--- src/rtl/mem_fill_ctrl.sv ---
// mem_fill_ctrl: streams cfg_words words per tile from a 1-cycle-latency SRAM into the
// compute input buffer, and runs the PREP/WAIT/COMP handshake with the compute-side FSM.
module mem_fill_ctrl #(
  parameter int ADDR_W = 10,
  parameter int DATA_W = 16,
  parameter int CNT_W  = 8,
  parameter int TILE_W = 8
) (
  input  logic              clk,
  input  logic              rst_n,
  input  logic              start,
  input  logic              clear,
  input  logic [ADDR_W-1:0] cfg_base,
  input  logic [CNT_W-1:0]  cfg_words,
  input  logic [TILE_W-1:0] cfg_tiles,
  output logic              rd_en,
  output logic [ADDR_W-1:0] rd_addr,
  input  logic [DATA_W-1:0] rd_data,
  output logic              buf_wr_en,
  output logic [CNT_W-1:0]  buf_wr_addr,
  output logic [DATA_W-1:0] buf_wr_data,
  output logic              prep_done,
  output logic              tile_ready,
  input  logic              comp_done,
  output logic              busy,
  output logic              all_done
);

  localparam logic [2:0] S_IDLE  = 3'd0;
  localparam logic [2:0] S_PREP  = 3'd1;
  localparam logic [2:0] S_FILL  = 3'd2;
  localparam logic [2:0] S_DRAIN = 3'd3;
  localparam logic [2:0] S_HAND  = 3'd4;
  localparam logic [2:0] S_DONE  = 3'd5;

  logic [2:0]        r_state;
  logic [ADDR_W-1:0] r_base;
  logic [CNT_W-1:0]  r_words;
  logic [TILE_W-1:0] r_tiles;
  logic [TILE_W-1:0] r_tile_idx;
  logic [CNT_W-1:0]  r_word_idx;
  logic              r_rd_en;
  logic [ADDR_W-1:0] r_rd_addr;
  logic              r_buf_wr_en;
  logic [CNT_W-1:0]  r_buf_wr_addr;
  logic              r_prep_done;
  logic              r_tile_ready;
  logic              r_all_done;
  logic              r_busy;

  logic w_last_word;
  logic w_last_tile;
  logic w_cfg_empty;

  assign w_last_word = (r_word_idx == (r_words - CNT_W'(1)));
  assign w_last_tile = (r_tile_idx == (r_tiles - TILE_W'(1)));
  assign w_cfg_empty = (cfg_words == '0) || (cfg_tiles == '0);

  always_ff @(posedge clk or negedge rst_n) begin
    if (!rst_n) begin
      r_state       <= S_IDLE;
      r_base        <= '0;
      r_words       <= '0;
      r_tiles       <= '0;
      r_tile_idx    <= '0;
      r_word_idx    <= '0;
      r_rd_en       <= 1'b0;
      r_rd_addr     <= '0;
      r_buf_wr_en   <= 1'b0;
      r_buf_wr_addr <= '0;
      r_prep_done   <= 1'b0;
      r_tile_ready  <= 1'b0;
      r_all_done    <= 1'b0;
      r_busy        <= 1'b0;
    end else begin
      r_prep_done   <= 1'b0;
      r_tile_ready  <= 1'b0;
      r_all_done    <= 1'b0;
      // The buffer write trails the SRAM read by exactly its 1-cycle latency.
      r_buf_wr_en   <= r_rd_en;
      r_buf_wr_addr <= r_word_idx;
      if (clear) begin
        r_state     <= S_IDLE;
        r_rd_en     <= 1'b0;
        r_buf_wr_en <= 1'b0;
        r_busy      <= 1'b0;
        r_word_idx  <= '0;
        r_tile_idx  <= '0;
      end else begin
        case (r_state)
          S_IDLE: begin
            if (start) begin
              r_base  <= cfg_base;
              r_words <= cfg_words;
              r_tiles <= cfg_tiles;
              r_busy  <= 1'b1;
              if (w_cfg_empty) begin
                r_state    <= S_DONE;
                r_all_done <= 1'b1;
              end else begin
                r_state     <= S_PREP;
                r_prep_done <= 1'b1;
              end
            end
          end
          S_PREP: begin
            r_state    <= S_FILL;
            r_rd_en    <= 1'b1;
            r_rd_addr  <= r_base;
            r_word_idx <= '0;
            r_tile_idx <= '0;
          end
          S_FILL: begin
            // Pointer advances on every read so the next tile continues where this one ended.
            r_rd_addr <= r_rd_addr + ADDR_W'(1);
            if (w_last_word) begin
              r_state <= S_DRAIN;
              r_rd_en <= 1'b0;
            end else begin
              r_word_idx <= r_word_idx + CNT_W'(1);
            end
          end
          S_DRAIN: begin
            r_state      <= S_HAND;
            r_tile_ready <= 1'b1;
          end
          S_HAND: begin
            if (comp_done) begin
              if (w_last_tile) begin
                r_state    <= S_DONE;
                r_all_done <= 1'b1;
              end else begin
                r_state    <= S_FILL;
                r_tile_idx <= r_tile_idx + TILE_W'(1);
                r_word_idx <= '0;
                r_rd_en    <= 1'b1;
              end
            end
          end
          S_DONE: begin
            r_state <= S_IDLE;
            r_busy  <= 1'b0;
          end
          default: begin
            r_state <= S_IDLE;
            r_rd_en <= 1'b0;
            r_busy  <= 1'b0;
          end
        endcase
      end
    end
  end

  assign rd_en       = r_rd_en;
  assign rd_addr     = r_rd_addr;
  assign buf_wr_en   = r_buf_wr_en;
  assign buf_wr_addr = r_buf_wr_addr;
  // SRAM output is already registered; gated so the port stays quiet outside write cycles.
  assign buf_wr_data = r_buf_wr_en ? rd_data : '0;
  assign prep_done   = r_prep_done;
  assign tile_ready  = r_tile_ready;
  assign all_done    = r_all_done;
  assign busy        = r_busy;

endmodule

--- config.mk ---
export PLATFORM = ihp-sg13g2
export DESIGN_NAME = mem_fill_ctrl
export DESIGN_NICKNAME = d
export VERILOG_FILES = /design/src/rtl/mem_fill_ctrl.sv
export SDC_FILE = /design/constraint.sdc
export NUM_CORES = 1
export LEC_CHECK = 0
export ABC_AREA = 0
export BUFFER_PORTS_ARGS = -buffer_cell sg13g2_buf_4
export CAP_MARGIN = 20
export CORE_ASPECT_RATIO = 0.9
export CORE_MARGIN = 24
export CORE_UTILIZATION = 45
export CTS_BUF_LIST = sg13g2_buf_8 sg13g2_buf_16
export CTS_CLUSTER_SIZE = 6
export DETAILED_ROUTE_END_ITERATION = 12
export GPL_TIMING_DRIVEN = 1
export PLACE_DENSITY = 0.69
export SLEW_MARGIN = 20
export SYNTH_ARGS = -nofsm -noshare
export SYNTH_HDL_FRONTEND = slang
export SYNTH_SLANG_ARGS = --single-unit
--- constraint.sdc ---
create_clock -name clk -period 2.24 [get_ports clk]
set_clock_uncertainty 0.15 [all_clocks]
set_input_delay 0.224 -clock clk [delete_from_list [all_inputs] [get_ports clk]]
set_output_delay 0.224 -clock clk [all_outputs]
set_load 0.05 [all_outputs]
# Yosys cells after proc, flatten, opt, wreduce, memory -nomap -nowiden
# Index checks and enable logic that the tools add are counted.
[classes]
order_cmp = 0
eq_ne = 14
n_mux = 39
bitwise_logic = 1
shifts = 0
add_sub_neg = 5
n_div = 0
n_reduce_logical = 16
n_mul = 0
[op_table]
columns = ["operator", "count"]
rows = [
  ["2-to-1 mux 8 bit", 7],
  ["case mux 8 bit (3 select lines)", 1],
  ["case mux 10 bit (2 select lines)", 1],
  ["2-to-1 mux 1 bit", 18],
  ["2-to-1 mux 3 bit", 6],
  ["adder 8 x 1 -> 8 bit, second input constant", 2],
  ["== test 8 bit", 2],
  ["zero test 8 bit", 2],
  ["2-to-1 mux 16 bit", 1],
  ["case mux 8 bit (2 select lines)", 1],
  ["subtractor 8 x 1 -> 8 bit, second input constant", 2],
  ["inequality test 3 bit, second input constant", 5],
  ["case mux 3 bit (5 select lines)", 1],
  ["adder 10 x 1 -> 10 bit, second input constant", 1],
  ["AND reduction 3 bit", 3],
  ["AND reduction 4 bit", 2],
  ["== test 3 x 2 -> 1 bit, second input constant", 2],
  ["== test 3 bit, second input constant", 2],
  ["inequality test 2 x 1 -> 1 bit, second input constant", 2],
  ["case mux 1 bit (2 select lines)", 2],
  ["case mux 1 bit (4 select lines)", 1],
  ["AND reduction 2 bit", 2],
  ["nonzero test 4 bit", 1],
  ["OR reduction 4 bit", 1],
  ["other kinds (7)", 7],
]
[word_totals]
wordCells = 89
input_bits = 47
reg_bits = 69
romBits = 0
out_inout_bits = 40
latch_bits = 0
n_memories = 0
ram_bits = 0

# Logic depth before layout (Yosys ltp)
# Gate-level depths: netlist of the first run.
[depth]
word_depth = 6
ltp_mapped = 10
mapped_depth_nobuf = 7

# Worst setup path before layout of the first run
# No wires, ideal clock.
[synth_timing]
path_type = "flip-flop to flip-flop"
startpoint = "register r_rd_addr[0], in the netlist rd_addr[0]"
endpoint = "register r_rd_addr[9], in the netlist rd_addr[9]"
stages_incl_launch_ff = 8
setup_ns = 0.131
n_path_buf = 0
synth_period_minus_slack_ns = 1.553
arrival_time_ns = 1.272
slack_ns = 0.687
required_ns = 1.959
cell_sequence = "dfrbpq_1 and4_1 and2_1 and3_1 nand3_1 or2_1 o21ai_1 a22oi_1"
[synth_via]
elab_chain_len = 2
[synth_lines]
columns = ["element", "line_no", "source"]
rows = [
  ["from (decl)", "43", "logic [ADDR_W-1:0] r_rd_addr;"],
  ["from (signal assigned)", "109", "r_rd_addr <= r_base;"],
  ["from (signal assigned)", "115", "r_rd_addr <= r_rd_addr + ADDR_W'(1);"],
  ["adder 10 x 1 -> 10 bit", "115", ""],
  ["case mux 10 bit (2 select lines)", "90", "case (r_state)"],
]
# Every way passes these cells.
# A chain may end at the register's enable or synchronous reset.

# Final worst setup path of the first run
[layout_timing]
startpoint = "register r_words[0]"
endpoint = "register r_word_idx[0]"
[layout_via]
elab_chain_len = 4
[layout_lines]
columns = ["element", "line_no", "source"]
rows = [
  ["from (decl)", "38", "logic [CNT_W-1:0] r_words;"],
  ["from (signal assigned)", "94", "r_words <= cfg_words;"],
  ["subtractor 8 x 1 -> 8 bit", "55", "assign w_last_word = (r_word_idx == (r_words - CNT_W'(1)));"],
  ["== test 8 bit", "55", ""],
  ["inequality test 3 bit (no line)", "-", ""],
  ["AND reduction 4 bit (no line)", "-", ""],
  ["to (signal assigned)", "120", "r_word_idx <= r_word_idx + CNT_W'(1);"],
  ["to (decl)", "41", "logic [CNT_W-1:0] r_word_idx;"],
]
# Every way passes these cells.

==> results of run 1 <==
==> how the worst min path moves through the flow <==
stage,from,end,cells after the start
final,comp_done,all_done,4
after global routing,comp_done,all_done,4
after CTS,comp_done,all_done,4
after detailed placement,r_word_idx[6],buf_wr_addr[6],0
after global placement,r_word_idx[6],buf_wr_addr[6],0
after floorplan,r_word_idx[3],buf_wr_addr[3],0
==> cells in the mapped netlist <==
cell type,number
or2_1,9
nor3_2,2
o21ai_1,46
a21oi_1,18
nand3_1,16
a221oi_1,3
nor3_1,7
or3_1,1
xnor2_1,7
nand2_1,20
nor2_1,28
nor2_2,1
nand2b_1,10
buf_1,11
a22oi_1,14
mux2_1,29
buf_8,1
and2_1,28
a21oi_2,1
inv_1,19
xor2_1,6
buf_4,3
dfrbpq_1,69
nor2b_1,7
and3_1,6
nor4_1,8
a21o_1,8
and4_1,2
buf_2,2
or4_1,4
nor4_2,2
nand3b_1,6
==> routing by layer <==
metal | global-route usage (%) | up-vias | wire, um
Metal1 | - | 1737 | -
Metal2 | 17.47 | 1502 | 7420
Metal3 | 11.28 | 70 | 6759
Metal4 | 0 | 0 | 350
Metal5 | 0 | - | 0
==> worst register-to-register path, delay by kind of cell, from the launching register on <==
family | cells | stage delay [ns]
AND/OR/NAND/NOR | 3 | 0.61
buffers and inverters | 1 | 0.17
XOR/XNOR | 1 | 0.10
AO/OA/AOI/OAI | 3 | 0.49
flip-flops | 1 | 0.21
==> per-stage QoR <==
step	power [mW]	util (%)	instances	hold slack, ns
finish	4.581	63.61	545	0.08289
global route	4.759	63.61	545	0.07887
CTS	4.609	63.61	545	0.07011
detailed placement	3.047	54.81	488	0.08685
global placement	3.022	54.81	488	0.07892
floorplan	2.726	-	394	0.06176
==> cell usage in the layout (no fill, tap or decap), types with 8 or more instances in the layout <==
cell type      count
buf_16            16
a21oi_1           18
a21o_1             8
a22oi_1           14
dfrbpq_1          69
nand3_1           16
nand2_1           20
inv_1             30
nor2_1            28
or2_1              9
o21ai_1           46
nand2b_1          10
buf_4             86
buf_1             24
dlygate4sd3_1     29
and2_1            28
nor4_1             8
mux2_1            29
==> flip-flops by register name, summed over array words and instances (netlist names) <==
name	count
r_tile_idx	8
busy	1
rd_addr	10
r_tiles	8
rd_en	1
all_done	1
prep_done	1
r_base	10
r_words	8
r_state	3
tile_ready	1
r_word_idx	8
buf_wr_addr	8
buf_wr_en	1
==> where the power goes <==
part | switching [mW] | internal (mW)
Combinational | 0.472 | 0.419
Clock | 0.430 | 1.08
Sequential | 0.171 | 2.01
Total | 1.07 | 3.51
==> cell type report <==
cell class,count,area share (%)
inverters,19,1.115
multi-input cells,289,33.20
flip-flops and latches,69,36.43
repair buffers,140,20.53
clock buffers,17,8.076
clock inverters,11,0.6453
==> cells by family after synthesis <==
kind of cell,synth area share (%)
mux,7.819
flops,50.23
compound gates,13.26
xor+xnor,2.804
simple gates,21.89
buf+inv,3.991
==> impl_metrics.yaml, run 1 <==
status:
  status: "finished with violations"
  violations: "max-fanout violations"
power:
  leakagePower_nw: 415.6
  peakVddDrop_mv: 8.435
  powerDensity_nw_per_um2: 493.7
routing:
  first_iter_violations: 134
  wl_um: 14530
  post-route-drc-count: 0
  postRouteAntennaNets: 0
  wire_per_inst_um: 26.66
  routed_via_density: 6.072
  drt-pass1-iter-count: 4
  num_vias: 3309
timing:
  fin_setup_tns_ns: 0
  finalCritPeriodShare_pct: 83.23
  slew_headroom_pct: 80.89
  finalWorstSetupSlack_ns: 0.3756
  max_slew.worst_pin.slew_ns: 0.4791
  fmax_mhz: 536.4
  rsz0062_at_grt: "false"
  fin_crit_ns: 1.864
  drv_fanout: 1
  finalMaxSlewViolations: 0
  hold_viol: 0
  setup_viol: 0
critical_path:
  critical_path_class: "reg2reg"
  path_buf_inv: 1
  worst_r2r_startpoint: "r_words[0]"
  critPathLaunchType: "register"
  critical_path.top_delay_family: "simple AND/OR/NAND/NOR gates"
  worstReg2RegEnd: "r_word_idx[0]"
  crit_slowest_cell: "or4_1"
  worstPathMaxFanout: 7
  path_depth: 8
  regToRegSetupSlack_ns: 0.38
  path_cells: "or4_1, xor2_1, nand3_1, a221oi_1, and2_1, buf_1, a21oi_1, a21oi_1"
  rr_worst_depth: 8
  cp_data_required_time_ns: 2.26
  cp-startpoint: "r_words[0]"
  cpMostUsedCell: "a21oi_1"
  crit_path_end_kind: "register"
  critical_path_arrival_ns: 1.88
  cpPeakStageDelay_ns: 0.32
  endpoint: "r_word_idx[0]"
layout:
  fill_cells: 704
  drive_gt1_share_pct: 20.18
  n_antenna_cell: 0
  fin_area_sq_um: 9279
  layout.nets: 583
  multi_input_area_sq_um: 3081
  syn_to_final_growth_pct: 37.88
  seqCellArea_sq_um: 3380
clock_tree:
  cts_resized: 0
  cts-root-buf: "buf_8"
  htreeDepth: 4
  clk_path_buf_depth: 2
  cts_tree: "done"
  cts_sinks: 69
  clk_pin_slew_ns: 0.03
  cts_setup_buffers: 0
  cts_buffers: 17
  cts.hold.buffers_added: 29
  clock_latency_ns: 0.29
logic_synthesis:
  yosysUniqueCellTypes: 32
  synthCells: 394
  ys_seq_elements: 69
  synth_top_area_share_pct: 50.23
  avgSynthCellArea_sq_um: 17.08
  yosysTopAreaCell: "dfrbpq_1"
  synth_nets: 441
  synthTopCellsByArea: "dfrbpq_1 50%, mux2_1 7.8%, o21ai_1 6.2%"
  yosysSeqAreaShare_pct: 50.23
  syn_area_sq_um: 6730
  ys_warn_count: 1
min_path:
  hold_path_class: "in2reg"
global_routing:
  track_usage_pct: 7.007
  grt_max_degree: 17
  grt_pass1_wl_um: 23040
  grt_overflow: 0
  antenna_found_initial: 0
  grt_pass1_vias: 3473
die:
  core-area_sq_um: 14590
  core.rowCount: 30
  die_area_sq_um: 29020
  die_h_um: 164.0
  boundaryPins: 87
  taps: 0
  die_x_um: 176.9
  start_util_pct: 46.13
place:
  place_ws_ns: 0.4210
  place.port_buffers: 86
  gp_congestion: 0.6111
  dp_hpwl_um: 10950
  placed_cell_area_sq_um: 7996
job:
  cap_violations: 0
No activity file was read; power rests on OpenSTA's default activity.
==> run 2: changes to the inputs <==
- PLACE_DENSITY: 0.69 -> 0.71
- clock period: 2.24 -> 1.6 ns (I/O delays scaled with it)
==> run 2 against run 1 <==
Effect of this change: the flow still finishes with violations (max-fanout violations); routed wire length up 0.84%; first-iteration DRC count up 33%; clock-buffer cell count unchanged; die area unchanged; largest cell class unchanged.
==> impl_metrics.yaml, run 2 (synthesized netlist as in run 1, its figures left out) <==
status:
  status: "finished with violations"
  violations: "max-fanout violations"
layout:
  fill_cells: 669
  final_cells: 583
  syn_to_final_growth_pct: 43.30
  drive_gt1_share_pct: 21.96
  layout.nets: 621
  seqCellArea_sq_um: 3382
  final_cell_mix: "87 x buf_4, 68 x dfrbpq_1, 50 x buf_1"
  multi_input_area_sq_um: 3104
  final_common_cell: "buf_4"
  n_antenna_cell: 0
  fin_area_sq_um: 9644
  utilization_pct: 66.11
routing:
  routed_via_density: 5.926
  wire_per_inst_um: 25.13
  drt-pass1-iter-count: 4
  num_vias: 3455
  postRouteAntennaNets: 0
  post-route-drc-count: 0
  wl_um: 14650
  first_iter_violations: 178
critical_path:
  critical_path_class: "reg2reg"
  path_buf_inv: 3
  worstPathMaxFanout: 7
  path_cells: "or4_1, buf_2, buf_1, o21ai_1, nand3_1, buf_2, a21oi_2, nand2b_1, a22oi_1"
  crit_path_end_kind: "register"
  cp_data_required_time_ns: 1.61
  regToRegSetupSlack_ns: 0.02
  critPathLaunchType: "register"
  critical_path.top_delay_family: "simple AND/OR/NAND/NOR gates"
  cpMostUsedCell: "buf_2"
  crit_slowest_cell: "or4_1"
  cpPeakStageDelay_ns: 0.26
  critical_path_arrival_ns: 1.59
place:
  dp.cells: 515
  placed_cell_area_sq_um: 8236
  gp_congestion: 0.6092
  dp_hpwl_um: 11450
  place.port_buffers: 86
timing:
  fmax_mhz: 631.5
  fin_crit_ns: 1.584
  slew_headroom_pct: 89.83
  hold_viol: 0
  fin_setup_tns_ns: 0
  finalCritPeriodShare_pct: 98.97
  drv_fanout: 1
  max_slew.worst_pin.slew_ns: 0.2549
  rsz0062_at_grt: "true"
  finalMaxSlewViolations: 0
  holdWs_ns: 0.09173
  setup_viol: 0
die:
  die_h_um: 164.0
  core-area_sq_um: 14590
  core.rowCount: 30
  taps: 0
  start_util_pct: 46.13
  die_area_sq_um: 29020
  boundaryPins: 87
  die_x_um: 176.9
clock_tree:
  htreeDepth: 4
  cts-root-buf: "buf_8"
  cts_sinks: 69
  cts_tree: "done"
  clock_latency_ns: 0.29
  clk_pin_slew_ns: 0.03
  cts_buffers: 17
  clk_path_buf_depth: 2
min_path:
  hold_path_class: "reg2reg"
power:
  peakVddDrop_mv: 8.426
  leakagePower_nw: 400.5
  powerDensity_nw_per_um2: 674.0
global_routing:
  grt_pass1_vias: 3514
  grt_max_degree: 17
  grt_pass1_wl_um: 23270
  grt_overflow: 0
  track_usage_pct: 7.076
  antenna_found_initial: 0
job:
  cap_violations: 0
[run 2: changes by cell type in the layout (fill, tap and decap cells not counted), sizes merged]
| cell | delta |
|---|---|
| buf | +37 |
| dlygate4sd3 | +1 |
[run 2: area by class of cell]
cell class | count | area share (%)
inverter | 19 | 1.072
multi-input combinational | 289 | 32.19
clock buffer | 17 | 7.770
sequential | 69 | 35.07
timing repair buffer | 178 | 23.27
clock inverter | 11 | 0.6209
[run 2: final timing paths]
kind                                  endpoint           from  cells past startpoint
worst min-delay path            buf_wr_addr[6]  r_word_idx[6]                      0
worst max register to register   r_word_idx[6]     r_words[3]                      9
worst min register to register  buf_wr_addr[6]  r_word_idx[6]                      0
min in group asynchronous            r_base[1]          rst_n                      2
worst max-delay path             r_word_idx[6]     r_words[3]                      9
max in group asynchronous        r_tile_idx[2]          rst_n                      4
[run 2: stage by stage]
stage | setup slack (ns) | total power [mW]
final | 0.01648 | 6.500
after global routing | -0.09020 | 6.775
after CTS | 0.0005935 | 6.516
after detailed placement | 0.008088 | 4.334
after global placement | 0.06337 | 4.293
after floorplan | 0.04697 | 3.817
[run 2: worst reg2reg max path, stage by stage (launching register included)]
cell and delay [ns]:
dfrbpq_1 0.17, or4_1 0.26, buf_2 0.12, buf_1 0.07, o21ai_1 0.09, nand3_1 0.13, buf_2 0.11, a21oi_2 0.16
nand2b_1 0.10, a22oi_1 0.08
[run 2: metal layers]
layer | wire length (um) | global-route usage, % | up-vias
Metal1 | - | - | 1808
Metal2 | 7503 | 17.92 | 1565
Metal3 | 6719 | 11.03 | 82
Metal4 | 429 | 0.2058 | 0
Metal5 | 0 | 0 | -
[run 2: repair_timing]
item	CTS	global route
hold buffers	30	0
endpoints found under the hold margin	35	0
setup buffers	1	9
endpoints found under the setup margin	1	19
gates resized for setup	0	12
pin swaps	1	22
[run 2: report_power, final]
part           internal [mW]  switching [mW]  total [mW]
logic                  0.654           0.742        1.40
clock network           1.51           0.598        2.11
registers               2.81           0.182        2.99
total                   4.98            1.52        6.50
